## src/rtl/vram_pkg.sv

```systemverilog
// Shared VRAM definitions: framebuffer geometry, RGBA4441 pixel layout and
// the blitter state encoding.
package vram_pkg;

  localparam int FB_W   = 160;
  localparam int FB_H   = 120;
  localparam int ADDR_W = 15;
  localparam int DATA_W = 13;

  typedef logic [DATA_W-1:0] pixel_t;

  localparam int R_HI  = 12;
  localparam int R_LO  = 9;
  localparam int G_HI  = 8;
  localparam int G_LO  = 5;
  localparam int B_HI  = 4;
  localparam int B_LO  = 1;
  localparam int A_BIT = 0;

  typedef enum logic [1:0] {IDLE, RUN, HOLD} blit_state_t;

  function automatic logic [3:0] pix_r(input pixel_t p);
    return p[R_HI:R_LO];
  endfunction

  function automatic logic [3:0] pix_g(input pixel_t p);
    return p[G_HI:G_LO];
  endfunction

  function automatic logic [3:0] pix_b(input pixel_t p);
    return p[B_HI:B_LO];
  endfunction

  function automatic logic pix_a(input pixel_t p);
    return p[A_BIT];
  endfunction

endpackage

```

## src/rtl/rect_walker.sv

```systemverilog
// Raster walk over a rectangle: column/row counters, last-step flag, and
// the clipped framebuffer address of the current position.
module rect_walker #(
  parameter int FB_W   = vram_pkg::FB_W,
  parameter int FB_H   = vram_pkg::FB_H,
  parameter int ADDR_W = vram_pkg::ADDR_W
) (
  input  logic              clk,
  input  logic              rst_n,
  input  logic              start,
  input  logic              step,
  input  logic [7:0]        x,
  input  logic [6:0]        y,
  input  logic [7:0]        w,
  input  logic [6:0]        h,
  output logic              last,
  output logic              in_bounds,
  output logic [ADDR_W-1:0] addr
);

  localparam logic [8:0]  FB_W_L = 9'(FB_W);
  localparam logic [7:0]  FB_H_L = 8'(FB_H);
  localparam logic [16:0] FB_W_M = 17'(FB_W);

  logic [7:0]  i;
  logic [6:0]  j;
  logic [8:0]  px;
  logic [7:0]  py;
  logic [16:0] addr_full;
  logic        row_end;

  assign row_end   = (i == w - 8'd1);
  assign last      = row_end && (j == h - 7'd1);
  assign px        = {1'b0, x} + {1'b0, i};
  assign py        = {1'b0, y} + {1'b0, j};
  assign in_bounds = (px < FB_W_L) && (py < FB_H_L);
  // 17 bits covers the largest unclipped-or-not product, then truncate.
  assign addr_full = ({9'd0, py} * FB_W_M) + {8'd0, px};
  assign addr      = addr_full[ADDR_W-1:0];

  always_ff @(posedge clk or negedge rst_n) begin
    if (!rst_n) begin
      i <= '0;
      j <= '0;
    end else if (start) begin
      i <= '0;
      j <= '0;
    end else if (step) begin
      if (row_end) begin
        i <= '0;
        j <= last ? 7'd0 : j + 7'd1;
      end else begin
        i <= i + 8'd1;
      end
    end
  end

endmodule

```

## src/rtl/vram_blitter.sv

```systemverilog
// Rectangle fill / stream-copy engine writing RGBA4441 words into a VRAM
// write port, optionally restricted to vertical blanking.
module vram_blitter #(
  parameter int FB_W        = vram_pkg::FB_W,
  parameter int FB_H        = vram_pkg::FB_H,
  parameter int ADDR_W      = vram_pkg::ADDR_W,
  parameter int DATA_W      = vram_pkg::DATA_W,
  parameter bit GATE_VBLANK = 1'b1
) (
  input  logic              clk,
  input  logic              rst_n,
  input  logic              vblank,
  input  logic              cmd_valid,
  output logic              cmd_ready,
  input  logic              cmd_mode,
  input  logic [7:0]        cmd_x,
  input  logic [6:0]        cmd_y,
  input  logic [7:0]        cmd_w,
  input  logic [6:0]        cmd_h,
  input  logic [DATA_W-1:0] cmd_color,
  input  logic              pix_valid,
  output logic              pix_ready,
  input  logic [DATA_W-1:0] pix_data,
  output logic              we,
  output logic [ADDR_W-1:0] waddr,
  output logic [DATA_W-1:0] wdata,
  output logic              busy,
  output logic              done
);

  import vram_pkg::*;

  // Handshakes: a transfer happens on a rising clk edge where valid && ready
  // are both high; valid never waits on ready, ready may depend on valid-free
  // state only, and a producer holds its data stable until the transfer.

  blit_state_t       state;
  logic              mode_q;
  logic [7:0]        x_q;
  logic [6:0]        y_q;
  logic [7:0]        w_q;
  logic [6:0]        h_q;
  logic [DATA_W-1:0] color_q;

  logic              gate_ok;
  logic              accept;
  logic              step;
  logic              last;
  logic              in_bounds;
  logic [ADDR_W-1:0] addr;

  assign gate_ok   = !GATE_VBLANK || vblank;
  assign cmd_ready = (state == IDLE);
  assign accept    = cmd_valid && cmd_ready;
  assign pix_ready = mode_q && gate_ok && (state == RUN);
  assign step      = (state == RUN) && gate_ok && (!mode_q || pix_valid);

  rect_walker #(
    .FB_W   (FB_W),
    .FB_H   (FB_H),
    .ADDR_W (ADDR_W)
  ) u_walker (
    .clk       (clk),
    .rst_n     (rst_n),
    .start     (accept),
    .step      (step),
    .x         (x_q),
    .y         (y_q),
    .w         (w_q),
    .h         (h_q),
    .last      (last),
    .in_bounds (in_bounds),
    .addr      (addr)
  );

  always_ff @(posedge clk or negedge rst_n) begin
    if (!rst_n) begin
      state   <= IDLE;
      mode_q  <= 1'b0;
      x_q     <= '0;
      y_q     <= '0;
      w_q     <= '0;
      h_q     <= '0;
      color_q <= '0;
      we      <= 1'b0;
      waddr   <= '0;
      wdata   <= '0;
      busy    <= 1'b0;
      done    <= 1'b0;
    end else begin
      we   <= 1'b0;
      done <= 1'b0;
      case (state)
        IDLE: begin
          if (accept) begin
            mode_q  <= cmd_mode;
            x_q     <= cmd_x;
            y_q     <= cmd_y;
            w_q     <= cmd_w;
            h_q     <= cmd_h;
            color_q <= cmd_color;
            if (cmd_w == 8'd0 || cmd_h == 7'd0) begin
              done <= 1'b1;
            end else begin
              state <= RUN;
              busy  <= 1'b1;
            end
          end
        end
        RUN: begin
          if (step) begin
            // Clipped positions still consume a step but never write.
            we    <= in_bounds;
            waddr <= addr;
            wdata <= mode_q ? pix_data : color_q;
            if (last) begin
              state <= IDLE;
              busy  <= 1'b0;
              done  <= 1'b1;
            end
          end else if (!gate_ok) begin
            state <= HOLD;
          end
        end
        HOLD: begin
          if (gate_ok) state <= RUN;
        end
        default: state <= IDLE;
      endcase
    end
  end

endmodule

```

## config.mk

```make
export PLATFORM = asap7
export DESIGN_NAME = vram_blitter
export DESIGN_NICKNAME = d
export VERILOG_FILES = /design/src/rtl/vram_pkg.sv /design/src/rtl/rect_walker.sv /design/src/rtl/vram_blitter.sv
export SDC_FILE = /design/constraint.sdc
export NUM_CORES = 1
export LEC_CHECK = 0
export BUFFER_PORTS_ARGS = -buffer_cell BUFx2_ASAP7_75t_R
export CORE_AREA = 1 1 18.8 22.5
export CORNER = BC
export CTS_CLUSTER_DIAMETER = 8
export DETAILED_ROUTE_END_ITERATION = 12
export DIE_AREA = 0 0 19.8 23.5
export REMOVE_ABC_BUFFERS = 1
export SYNTH_ARGS = -nofsm -noshare
export SYNTH_HDL_FRONTEND = slang
export SYNTH_SLANG_ARGS = --single-unit
```

## constraint.sdc

```tcl
# times in ps, capacitances in fF
create_clock -name clk -period 1110 [get_ports clk]
set_clock_uncertainty 10 [all_clocks]
set_input_delay 55.5 -clock clk [delete_from_list [all_inputs] [get_ports clk]]
set_output_delay 55.5 -clock clk [all_outputs]
set_load 1 [all_outputs]
```

Word level (Yosys, flattened, before mapping):

Index checks and enable logic that the tools add are counted.

* $add $sub $neg: 7
* multiply operators: 1
* $lt $le $gt $ge: 2
* eq/ne operators: 11
* mux-type cells: 27
* reduce and logical (&&, ||, !) cells: 21

Operators with widths (number)
* 7-bit two-way mux: 4
* 8-bit two-way mux: 3
* 15-bit by 9-bit adder with 15-bit output: 1
* 13-bit two-way mux: 1
* 2-bit two-way mux: 6
* 8-bit by 3-bit multiplier with 10-bit output, second input constant: 1
* 1-bit two-way mux: 10
* 5-bit AND reduction: 2
* 8-bit by 8-bit adder with 9-bit output: 1
* 9-bit by 8-bit less-than comparator with 1-bit output, second input constant: 1
* 7-bit by 7-bit adder with 8-bit output: 1
* 8-bit by 1-bit adder with 8-bit output, second input constant: 1
* 8-bit equality test: 1
* 8-bit logical NOT: 1
* 8-bit by 7-bit less-than comparator with 1-bit output, second input constant: 1
* 8-bit by 1-bit subtractor with 8-bit output, second input constant: 1
* 7-bit by 1-bit adder with 7-bit output, second input constant: 1
* 7-bit equality test: 1
* 1-bit logical AND: 7
* 7-bit logical NOT: 1
* 7-bit by 1-bit subtractor with 7-bit output, second input constant: 1
* 2-bit != test, second input constant: 3
* 2-bit one-hot mux with 3 select lines: 1
* 2-bit AND reduction: 3
* 10 further kinds: 15

* flip-flop bits (word level): 92
* input bits: 62
* output and inout bits: 33
* logic and storage cells: 83

Depth between registers and ports, before layout:

Gate-level depths: netlist of the first run.

* depth after elaboration: 7
* mapped depth: 17

Hierarchy:

A second synthesis of the first run with hierarchy kept.

* cells, all modules: 656
* area total of the unflattened synthesis: 88.778 sq um

Modules (own cells, without submodules)
* vram_blitter: times used 1, cells an instance 354, area an instance 51.147 sq um, seq. area each 29.189 sq um
* rect_walker: times used 1, cells an instance 302, area an instance 37.631 sq um, seq. area each 5.686 sq um

Worst setup path after synthesis of the first run:

Ideal clock, no wire load.

* path kind: reg2reg
* start point: register u_walker.j[0]
* end point: register waddr[14]
* setup time: 5.9 ps
* arrival time: 432.5 ps
* required time: 1094.1 ps
* path slack: 661.5 ps
* stages on the path, launching flop included: 17
* path through: DFFASRHQNx1 BUFx6f NOR2x1 FAx1 OA22x2 AO221x1 AO21x1 AND2x2 XOR2x2 FAx1 FAx1 XNOR2x2 XNOR2x2 AND3x1 OA211x2 OR3x1 OA211x2

* cells in the longest elaborated chain, start to end: 3

Ends and longest elaborated chain
* from (decl): line rect_walker.sv:26 `logic [6:0] j;`
* from (signal assigned): line rect_walker.sv:51 `j <= last ? 7'd0 : j + 7'd1;`
* 7-bit by 7-bit adder with 8-bit output: line rect_walker.sv:35 `assign py = {1'b0, y} + {1'b0, j};`
* 8-bit by 3-bit multiplier with 10-bit output: line rect_walker.sv:38 `assign addr_full = ({9'd0, py} * FB_W_M) + {8'd0, px};`
* 15-bit by 9-bit adder with 15-bit output: line rect_walker.sv:38
* to (signal assigned): line vram_blitter.sv:114 `waddr <= addr;`
* to (decl): line vram_blitter.sv:25 `output logic [ADDR_W-1:0] waddr,`

Every way passes these cells.
A chain may end at the register's enable or synchronous reset.

Final worst setup path of the first run:

Same ends and word-level chain as after synthesis.

==> results by group, run 1 <==
Setup path
  – Worst Path Arrival: slightly above 500 ps
  – R2R setup slack: 627 ps
  – Worst path max stage delay: around 66 ps
  – Critical path required time: 1138 ps
  – R2R Path End: waddr[14]$_DFFE_PN0P_
  – Setup Crit Path Kind: register to register
  – Reg-to-Reg Start: u_walker.j[0]$_DFFE_PN0P_
  – Worst Path Max Fanout: 9
  – Most used cell, CP: FAx1
  – Critical Path Source: u_walker.j[0]$_DFFE_PN0P_
  – Slowest-stage cell, CP: DFFASRHQNx1
  – R2r worst-path depth: 15
  – CP Capture Type: register
  – Cell Chain, Critical Path: NOR2x1, FAx1, OA22x2, AO221x1, AO21x1, AND2x2, XOR2x2, FAx1, FAx1, XNOR2x2, XNOR2x2, AND3x1, OA211x2, OR3x1, OA211x2
  – CP startpoint kind: register

Finish
  – Fillcell total: 1766
  – Share of cells above drive strength 1: 0.338
  – Ant. Diodes: 0
  – Area growth, synth to finish: 15.8%
  – Final core utilization: 0.285
  – Final #Nets: 905
  – Fin area: ~110 sq um

Synthesis
  – Combinational family with the most area after synthesis: simple AND/OR/NAND/NOR gates
  – Xor/xnor share of the synthesized area: 0.100
  – Netlist Area Pre-Place: between 90 and 100 sq um
  – Dominant cell type by area after synthesis: DFFASRHQNx1
  – Post-synthesis sequential area ratio: 0.374
  – Synth area leaders: DFFASRHQNx1, AO21x1, NOR2x1
  – Post-synthesis adder-cell area fraction: 0.0258
  – Netlist cell types: 43
  – Top cell type's share of synthesized area: 0.374
  – Syn. warnings: 1
  – Cells after Synth: a little under 700
  – Syn_area_per_cell: 0.137 sq um
  – Complex-gate fraction of the synthesized area: 0.213
  – Simple-gate area share of the yosys netlist: 0.217
  – FF+latch count, synth: 92

Clocking
  – Max H-tree Level: 3
  – Worst-Skew Late Latency: between 40 and 50 ps
  – CTS buffer count: 9
  – Reg clk slew, reported paths: 15 ps
  – # Post-CTS Setup Buffers: 0
  – CTS tree: built
  – Clock root cell: BUFx8
  – Number of clock sinks: 92
  – Post-CTS Resized: 0
  – Hold-fix buffers at CTS: 0
  – Buffer depth of the longest clock path: 2

Timing
  – Final Critical Period: a little under 500 ps
  – Final setup fails: 0
  – Period utilization: 0.435
  – RSZ-0062 raised after global routing: false
  – Hold Vio Cnt, Final: 0
  – Final TNS setup: 0 ps
  – Worst-margin pin slew: 164 ps
  – Slew Limit Fails: 0
  – Max_slew headroom: 0.488
  – Setup ws final: ~630 ps
  – F_max: 2070 MHz

Min path
  – Hold Crit Endpoint: state[1]$_DFFE_PN0P_
  – Hold depth: 2
  – Hold path start: vblank
  – HP Class: primary input to register

Outcome
  – Status: finished clean

Place
  – Port buffer count: 94
  – Place WS: 629 ps
  – RePlAce Congestion: approximately 0.55
  – Placed inst area: between 100 and 150 sq um
  – Final HPWL DP: 1410 um

Global route
  – GRT Util Overall: 0.0502
  – Largest net degree at the start of global routing: 57
  – Grt total ovfl: 0
  – Vias in the first global route: about 6.0k
  – First-pass GRT wire length: about 3000 um

Floorplanning
  – Die area: ~470 sq um
  – Die Width: 19.8 um
  – Total core area: around 380 sq um
  – Die H: between 20 and 25 um
  – I/O pins: 95
  – FP Rows: around 80
  – Initial Utilization: 0.246

Routing
  – Via total after detailed routing: roughly 6.4k
  – Routed wire length: 1890 um
  – DR vias/cell: between 6 and 7
  – M2 WL: between 800 and 900 um
  – Routed length on M4: 121 um
  – TritonRoute pass-1 iters: 4
  – Remaining DRCs: 0
  – M3 WL: between 800 and 900 um
  – Avg WL per Cell: between 1.5 and 2 um
  – Iteration-0 DRC Markers: 168
  – Post-DRT Antenna Nets: 0

Flow run
  – Max_cap viols: 0
[layout by cell type (no fill, tap or decap), types with 2 or more instances in the layout]
| cell type | synthesis | layout |
|---|---|---|
| AOI22x1 | 3 | 3 |
| NAND3x1 | 4 | 4 |
| AND2x2 | 32 | 32 |
| OA211x2 | 12 | 12 |
| AOI211x1 | 3 | 3 |
| OR5x1 | 2 | 2 |
| OAI22x1 | 3 | 3 |
| OA21x2 | 35 | 35 |
| AND3x2 | 1 | 2 |
| BUFx2 | 28 | 94 |
| AO221x1 | 7 | 7 |
| INVx1 | 64 | 64 |
| FAx1 | 6 | 6 |
| NOR2x1 | 79 | 79 |
| INVx5 | 0 | 2 |
| OR2x2 | 17 | 17 |
| DFFASRHQNx1 | 92 | 92 |
| XOR2x2 | 20 | 20 |
| AO32x1 | 7 | 7 |
| AOI21x1 | 9 | 9 |
| NOR3x1 | 2 | 2 |
| OA22x2 | 2 | 2 |
| MAJx2 | 9 | 9 |
| OAI21x1 | 15 | 15 |
| OR4x1 | 11 | 11 |
| TIEHIx1 | 1 | 92 |
| NAND2x1 | 30 | 30 |
| AND4x1 | 9 | 9 |
| BUFx3 | 5 | 3 |
| BUFx8 | 0 | 10 |
| XNOR2x2 | 36 | 36 |
| AO21x1 | 87 | 87 |
| XNOR2x1 | 2 | 2 |
| AND3x1 | 16 | 15 |
| AND5x1 | 2 | 2 |
| OR3x1 | 13 | 13 |
[cell usage after synthesis, drive strengths merged]
master and n:
AND2 32, AND3 17, AND4 9, AND5 2
AO21 88, AO221 8, AO31 1, AO32 7
AOI21 9, AOI211 3, AOI22 3, BUF 42
DFFASRHQN 92, FA 6, INV 64, MAJ 9
NAND2 30, NAND3 4, NOR2 80, NOR3 2
OA21 35, OA211 12, OA22 2, OA222 1
OA31 1, OAI21 15, OAI22 3, OR2 17
OR3 14, OR4 11, OR5 2, TIEHI 1
XNOR2 38, XOR2 20
[per-layer routing]
metal	vias up	part of all wire	global-route usage
M6	0	0	0
M5	0	0.031	0.0156
M4	53	0.064	0.0140
M3	240	0.47	0.0968
M2	3583	0.43	0.120
M7	-	0	0
M1	2487	-	-
[cells by family (layout without fill, tap and decap cells)]
group / after synthesis / after routing
other: 1 / 92
buffers and inverters: 106 / 177
flip-flops: 92 / 92
adder cells (fa/ha/maj): 15 / 15
AO/OA/AOI/OAI: 188 / 188
AND/OR/NAND/NOR: 220 / 220
XOR/XNOR: 58 / 58
[layout make-up]
type,instances,area [sq um],share of cell area
multi-input cells,481,51.7,0.480
flip-flops and latches,92,34.9,0.323
repair buffers,97,7.12,0.0660
well taps,158,4.61,0.0427
tie cells,92,4.02,0.0373
inverters,64,2.80,0.0260
clock buffers,11,1.98,0.0184
clock inverters,5,0.714,0.00662
[worst max path at each step]
stage                            endpoint  slack, ps
detailed placement  waddr[14]$_DFFE_PN0P_        629
global placement    waddr[14]$_DFFE_PN0P_        632
global route        waddr[14]$_DFFE_PN0P_        610
CTS                 waddr[14]$_DFFE_PN0P_        626
floorplan           waddr[14]$_DFFE_PN0P_        648
finish              waddr[14]$_DFFE_PN0P_        627
[registers in the layout, indices dropped and copies added, names as in the netlist, 2 cells and up]
name / flops
color_q: 13
w_q: 8
waddr: 15
u_walker.i: 8
x_q: 8
u_walker.j: 7
y_q: 7
state: 2
h_q: 7
wdata: 13
[worst max-delay path, delay by kind of cell, from the launching register on]
kind            cells  cell delay [ps]
compound gates      5              130
fa+ha+maj           3              100
simple gates        4               86
xor+xnor            3               85
flops               1               66
[metrics by stage]
step,std cells,hold slack (ps)
after floorplan,729,28.0
after global placement,984,29.9
after detailed placement,984,30.2
after CTS,1000,8.22
after global routing,1000,7.17
final,1000,10.2
Power of run 1 is not shown: default switching activity piles up to over one toggle a cycle in this logic, so the estimate is an artifact.
==> inputs of run 2 (changes only) <==
==> constraint.sdc (replaced) <==
# times in ps, capacitances in fF
create_clock -name clk -period 450 [get_ports clk]
set_clock_uncertainty 10 [all_clocks]
set_input_delay 22.5 -clock clk [delete_from_list [all_inputs] [get_ports clk]]
set_output_delay 22.5 -clock clk [all_outputs]
set_load 1 [all_outputs]
==> run 2 against run 1 <==
The run now ends with negative hold slack unresolved. Critical path depth stayed put. Worst setup slack lost 610 ps. Routed wire length grew 2.8%. Maximum frequency increased by 12%. Non-clock buffer count rose by 114. Design area grew 8.1%. Global-route usage grew 0.18 points. Worst hold slack worse by 12 ps. Largest cell class unchanged. Register-to-register slack got worse by 610 ps.
==> results by group, run 2 (synthesized netlist as in run 1, its figures left out) <==
Outcome
  – Status: complete, but fails checks
  – Failing checks: negative hold slack

Finish
  – Max reg flops: 15 (unchanged)
  – Most frequent cells in the layout: BUFx2, DFFASRHQNx1, TIEHIx1
  – Post-Layout Cell Count: 1114 (+11%)
  – Share of cells above drive strength 1: 0.418 (+0.0799)
  – Fillcell total: 1838 (+4.1%)
  – Top reg by flops: waddr
  – Final #Nets: 1019 (+13%)
  – Area growth, synth to finish: 25.2%
  – Most common cell after layout, fill and taps aside: BUFx2
  – Top flop regs: waddr (15), color_q (13), wdata (13)
  – Ant. Diodes: 0 (unchanged)
  – Final core utilization: 0.308 (+0.0231)

Timing
  – RSZ-0062 raised after global routing: false
  – Period utilization: 0.963 (+0.527)
  – Final Critical Period: 433 ps (-50.0 ps)
  – Hold Vio Cnt, Final: 1 (+1)
  – Setup ws final: 16.7 ps (-610 ps)
  – F_max: 2310 MHz (+12%)
  – Max_slew headroom: 0.316 (-0.171)
  – Final setup fails: 0 (unchanged)
  – Final TNS setup: 0 ps (unchanged)
  – Worst-margin pin slew: 219 ps (+54.8 ps)
  – WHS: -2.02 ps (-12.2 ps)
  – Slew Limit Fails: 0 (unchanged)

Global route
  – Grt total ovfl: 0 (unchanged)
  – Largest net degree at the start of global routing: 57 (unchanged)
  – Vias in the first global route: 6494 (+9.0%)
  – First-pass GRT wire length: 3160 um (+5.0%)
  – GRT Util Overall: 0.0520 (+0.00182)

Clocking
  – Buffer depth of the longest clock path: 2 (unchanged)
  – Reg clk slew, reported paths: 15 ps (about the same)
  – Number of clock sinks: 92 (unchanged)
  – CTS buffer count: 9 (unchanged)
  – Max H-tree Level: 3 (unchanged)
  – Clock root cell: BUFx8
  – CTS tree: built
  – Worst-Skew Late Latency: 43 ps (about the same)

Place
  – Port buffer count: 94 (unchanged)
  – Placed insts: 999 (+1.5%)
  – RePlAce Congestion: 0.538 (-2.0%)
  – Final HPWL DP: 1430 um (+1.7%)
  – Place WS: 14.9 ps (-614 ps)

Setup path
  – Setup Crit Path Kind: register to register
  – Worst Path Max Fanout: 4 (-5)
  – CP startpoint kind: register
  – Critical path required time: 478 ps (-660 ps)
  – Worst Path Arrival: 461 ps (-50 ps)
  – CP Capture Type: register

Floorplanning
  – Total core area: 379 sq um (unchanged)
  – FP Rows: 79 (unchanged)
  – Die Width: 19.8 um (unchanged)
  – I/O pins: 95 (unchanged)
  – Die H: 23.5 um (unchanged)
  – Die area: 465 sq um (unchanged)
  – Initial Utilization: 0.246 (unchanged)

Power and ir drop
  – Clock group share of total power: 0.086
  – Leakage: ~62 nW
  – Reg power frac: 0.211
  – Switching power total: approximately 0.0012 W
  – Power Density: around 26000 nW/um^2
  – Max VDD drop: 8.42 mV
  – Combinational share of power: 0.703
  – Switch share: 0.408
  – Internal: approximately 0.0018 W

Flow run
  – Max_cap viols: 0 (unchanged)

Routing
  – Iteration-0 DRC Markers: 137 (-18%)
  – DR vias/cell: 6.16 (-3.2%)
  – Routed wire length: 1950 um (+2.8%)
  – TritonRoute pass-1 iters: 4 (unchanged)
  – Post-DRT Antenna Nets: 0 (unchanged)
  – Remaining DRCs: 0 (unchanged)
  – Avg WL per Cell: 1.75 um (-7.7%)
  – Via total after detailed routing: 6862 (+7.8%)

Min path
  – HP Class: primary input to async pin
==> run 2: worst paths after layout <==
path                                           start                    end  slack (ps)  cells past startpoint
min reg2reg                     waddr[4]$_DFFE_PN0P_   waddr[4]$_DFFE_PN0P_          30                      1
max reg2reg                u_walker.j[1]$_DFFE_PN0P_  waddr[14]$_DFFE_PN0P_          17                     15
max in group asynchronous                      rst_n     y_q[0]$_DFFE_PN0P_         332                      2
min in group clk                           pix_valid   state[0]$_DFFE_PN0P_           2                      4
min                                            rst_n   wdata[3]$_DFFE_PN0P_          -2                      1
max                        u_walker.j[1]$_DFFE_PN0P_  waddr[14]$_DFFE_PN0P_          17                     15
==> run 2: final cells by class <==
cell class	count	area, sq um	share of cell area
repair buffers	211	15.8	0.135
inverters	64	2.81	0.0241
well taps	158	4.61	0.0395
flip-flops and latches	92	34.9	0.299
clock inverters	3	0.510	0.00438
tie cells	92	4.02	0.0345
multi-input cells	481	51.7	0.444
clock buffers	13	2.29	0.0196
==> run 2: critical path: stages, from the launching register on <==
cell and delay, ps:
DFFASRHQNx1 43, INVx1 14, FAx1 27, OA22x2 25, AO221x1 27, AO21x1 20
AND2x2 17, XOR2x2 25, FAx1 24, FAx1 37, XNOR2x2 27, XNOR2x2 26
AND3x1 21, OA211x2 34, OR3x1 21, OA211x2 27
==> run 2: routing by layer <==
layer,vias to the layer above,routed length (um),global-route usage
M7,-,0,0
M6,0,0,0
M5,0,65,0.0172
M4,53,107,0.0107
M3,248,951,0.104
M2,3846,822,0.122
M1,2715,-,-
==> run 2: through the flow <==
| stage | instance area [sq um] | total power [W] |
|---|---|---|
| 6_report | 117 | 0.00303 |
| 5_1_grt | 117 | 0.00315 |
| 4_1_cts | 117 | 0.00305 |
| 3_3_place_gp | 107 | 0.00275 |
| 2_1_floorplan | 93.4 | 0.00248 |
| 3_5_place_dp | 107 | 0.00277 |
==> run 2: power by group through the flow <==
| stage | clock network [W] | logic, W | registers (W) |
|---|---|---|---|
| after CTS | 0.000264 | 0.00214 | 0.000643 |
| after global placement | 0 | 0.00210 | 0.000648 |
| final | 0.000259 | 0.00213 | 0.000640 |
| after floorplan | 0 | 0.00181 | 0.000676 |
| after detailed placement | 0 | 0.00212 | 0.000650 |
| after global routing | 0.000274 | 0.00223 | 0.000652 |
==> run 2: repair_timing <==
action,4_1_cts,5_1_grt
endpoints found under the setup margin,0,1
setup buffers,0,0
gates resized for setup,0,1
hold buffers,99,0
endpoints found under the hold margin,60,0
Power figures use the tool's default switching activity.
==> inputs of run 3 (changes only) <==
--- a/config.mk
+++ b/config.mk
@@ -6,11 +6,12 @@
 export NUM_CORES = 1
 export LEC_CHECK = 0
 export BUFFER_PORTS_ARGS = -buffer_cell BUFx2_ASAP7_75t_R
-export CORE_AREA = 1 1 18.8 22.5
+export CORE_AREA = 1 1 18.3 13.4
 export CORNER = BC
 export CTS_CLUSTER_DIAMETER = 8
 export DETAILED_ROUTE_END_ITERATION = 12
-export DIE_AREA = 0 0 19.8 23.5
+export DIE_AREA = 0 0 19.3 14.4
+export PLACE_DENSITY = 0.66
 export REMOVE_ABC_BUFFERS = 1
 export SYNTH_ARGS = -nofsm -noshare
 export SYNTH_HDL_FRONTEND = slang
==> run 3 against run 2 <==
The run now ends clean. Highest routed layer unchanged. Worst setup slack lost 4.6 ps. Flip-flop and latch count unchanged. Critical path depth is the same. Critical endpoint unchanged. Critical path type unchanged. Clock-buffer cell count is the same. Global-route usage increased by 2.9 points. Die area shrank 40%. First-iteration DRC count rose by 11%. Sequential power decreased by 0.6%. Clock power fell by 25%.
==> results by group, run 3 (synthesized netlist as in run 1, its figures left out) <==
Outcome
  – Status: finished clean

Setup path
  – Top Family by Delay on Critical Path: compound AO/OA/AOI/OAI gates
  – CP startpoint kind: register
  – CP Capture Type: register
  – Critical Path Stages: 15 (unchanged)
  – R2R Path End: waddr[14]$_DFFE_PN0P_
  – Critical path required time: 484 ps (+6 ps)
  – Worst Path Arrival: 472 ps (+11 ps)
  – R2R setup slack: 12 ps (-5 ps)
  – WP buf/inv: 1 (unchanged)
  – Slowest-stage cell, CP: DFFASRHQNx1
  – Reg-to-Reg Start: y_q[1]$_DFFE_PN0P_
  – Cell Chain, Critical Path: INVx1, FAx1, OA22x2, AO221x1, AO21x1, AND2x2, XOR2x2, FAx1, FAx1, XNOR2x2, XNOR2x2, AND3x1, OA211x2, OR3x1, OA211x2
  – Critical Path Source: y_q[1]$_DFFE_PN0P_
  – Most used cell, CP: FAx1
  – R2r worst-path depth: 15 (unchanged)
  – Worst path max stage delay: 45 ps (+2 ps)
  – Critical Path End: waddr[14]$_DFFE_PN0P_
  – Setup Crit Path Kind: register to register
  – Worst Path Max Fanout: 5 (+1)

Finish
  – Top reg by flops: waddr
  – Area growth, synth to finish: 25.9%
  – Top flop regs: waddr (15), color_q (13), wdata (13)
  – Fillcell total: 1181 (-36%)
  – Final #Nets: 1070 (+5.0%)
  – Share of cells above drive strength 1: 0.446 (+0.0279)
  – Max reg flops: 15 (unchanged)
  – Most frequent cells in the layout: BUFx2, DFFASRHQNx1, TIEHIx1
  – Most common cell after layout, fill and taps aside: BUFx2
  – Fin area: 117 sq um (+0.60%)
  – Ant. Diodes: 0 (unchanged)

Timing
  – Period utilization: 0.973 (+0.0102)
  – Max_slew headroom: 0.247 (-0.0698)
  – Final Critical Period: 438 ps (+4.57 ps)
  – Final TNS setup: 0 ps (unchanged)
  – Hold Vio Cnt, Final: 0 (-1)
  – F_max: 2280 MHz (-1.0%)
  – RSZ-0062 raised after global routing: false
  – Worst-margin pin slew: 241 ps (+22.3 ps)
  – Slew Limit Fails: 0 (unchanged)
  – Final setup fails: 0 (unchanged)

Routing
  – Avg WL per Cell: 1.63 um (-6.6%)
  – Via total after detailed routing: 7082 (+3.2%)
  – Iteration-0 DRC Markers: 152 (+11%)
  – Routed wire length: 1790 um (-8.1%)
  – Remaining DRCs: 0 (unchanged)
  – DR vias/cell: 6.46 (+4.9%)
  – TritonRoute pass-1 iters: 3 (-1)
  – Post-DRT Antenna Nets: 0 (unchanged)

Clocking
  – Number of clock sinks: 92 (unchanged)
  – Worst-Skew Late Latency: 50 ps (+7 ps)
  – Clock root cell: BUFx4
  – CTS tree: built
  – Max H-tree Level: 3 (unchanged)
  – Reg clk slew, reported paths: 22 ps (+7 ps)
  – Buffer depth of the longest clock path: 2 (unchanged)
  – Post-CTS Resized: 0 (unchanged)
  – CTS buffer count: 9 (unchanged)

Floorplanning
  – Die Width: 19.3 um (-2.5%)
  – FP Rows: 45 (-43%)
  – Die area: 278 sq um (-40%)
  – Die H: 14.4 um (-39%)
  – I/O pins: 95 (unchanged)
  – Total core area: 209 sq um (-45%)
  – Initial Utilization: 0.445 (+0.199)

Flow run
  – Max_cap viols: 0 (unchanged)

Global route
  – Grt total ovfl: 0 (unchanged)
  – First-pass GRT wire length: 2980 um (-5.7%)
  – Vias in the first global route: 6592 (+1.5%)
  – Largest net degree at the start of global routing: 65 (+14%)
  – GRT Util Overall: 0.0813 (+0.0292)

Power and ir drop
  – Power Density: 25800 nW/um^2 (-0.82%)
  – Max VDD drop: 9.58 mV (+14%)
  – Leakage: 63.2 nW (+2.3%)

Place
  – Placed inst area: 105 sq um (-1.8%)
  – RePlAce Congestion: 0.536 (-0.39%)
  – Port buffer count: 94 (unchanged)
  – Final HPWL DP: 1310 um (-8.5%)

Min path
  – HP Class: primary input to register
run 3: power breakdown:
part           internal, W  switching [W]
registers         0.000499       0.000138
clock network    0.0000891       0.000106
logic              0.00121       0.000982
run 3: through the flow:
step	hold WS (ps)	utilization	std cells	setup WS (ps)	total power, W
5_1_grt	0.512	0.561	1096	0.0833	0.00315
3_5_place_dp	24.0	0.500	932	7.35	0.00272
4_1_cts	0.503	0.559	1091	2.43	0.00301
3_3_place_gp	23.8	0.500	932	10.7	0.00271
6_report	2.26	0.561	1096	12.2	0.00302
2_1_floorplan	-4.40	-	729	-12.3	0.00248
run 3: layout make-up:
cell class,instances,area [sq um],share of cell area
Inverter,64,2.80,0.0239
Timing Repair Buffer,262,19.5,0.166
Tie cell,92,4.02,0.0343
Clock buffer,13,1.57,0.0134
Tap cell,90,2.62,0.0224
Clock inverter,2,0.204,0.00174
Sequential cell,92,34.9,0.297
Multi-Input combinational cell,481,51.7,0.441
run 3: worst reg2reg max path, stage delays in order, from the launching register on:
cell	delay [ps]
DFFASRHQNx1	45
INVx1	15
FAx1	31
OA22x2	27
AO221x1	27
AO21x1	21
AND2x2	18
XOR2x2	27
FAx1	24
FAx1	32
XNOR2x2	27
XNOR2x2	26
AND3x1	21
OA211x2	35
OR3x1	21
OA211x2	27
run 3: what timing repair did:
item,CTS,global route
hold endpoints to repair,61,2
hold buffers,144,2
setup buffers,0,3
endpoints found under the setup margin,0,1
run 3: worst min-delay path by stage:
stage,from,end,slack [ps],cells past startpoint
finish,pix_data[5],wdata[5]$_DFFE_PN0P_,2,6
global route,pix_data[0],wdata[0]$_DFFE_PN0P_,0.5,6
CTS,pix_data[5],wdata[5]$_DFFE_PN0P_,0.5,6
detailed placement,vblank,state[1]$_DFFE_PN0P_,24,2
global placement,vblank,state[1]$_DFFE_PN0P_,24,2
floorplan,rst_n,busy$_DFFE_PN0P_,-4,0
run 3: per-layer routing:
layer,routed length (um),vias to the layer above,global-route usage,share of wire
M1,-,2818,-,-
M7,0,-,0,0
M2,771,3856,0.200,0.43
M5,60,0,0.0244,0.034
M3,800,345,0.147,0.45
M6,0,0,0,0
M4,157,63,0.0299,0.088
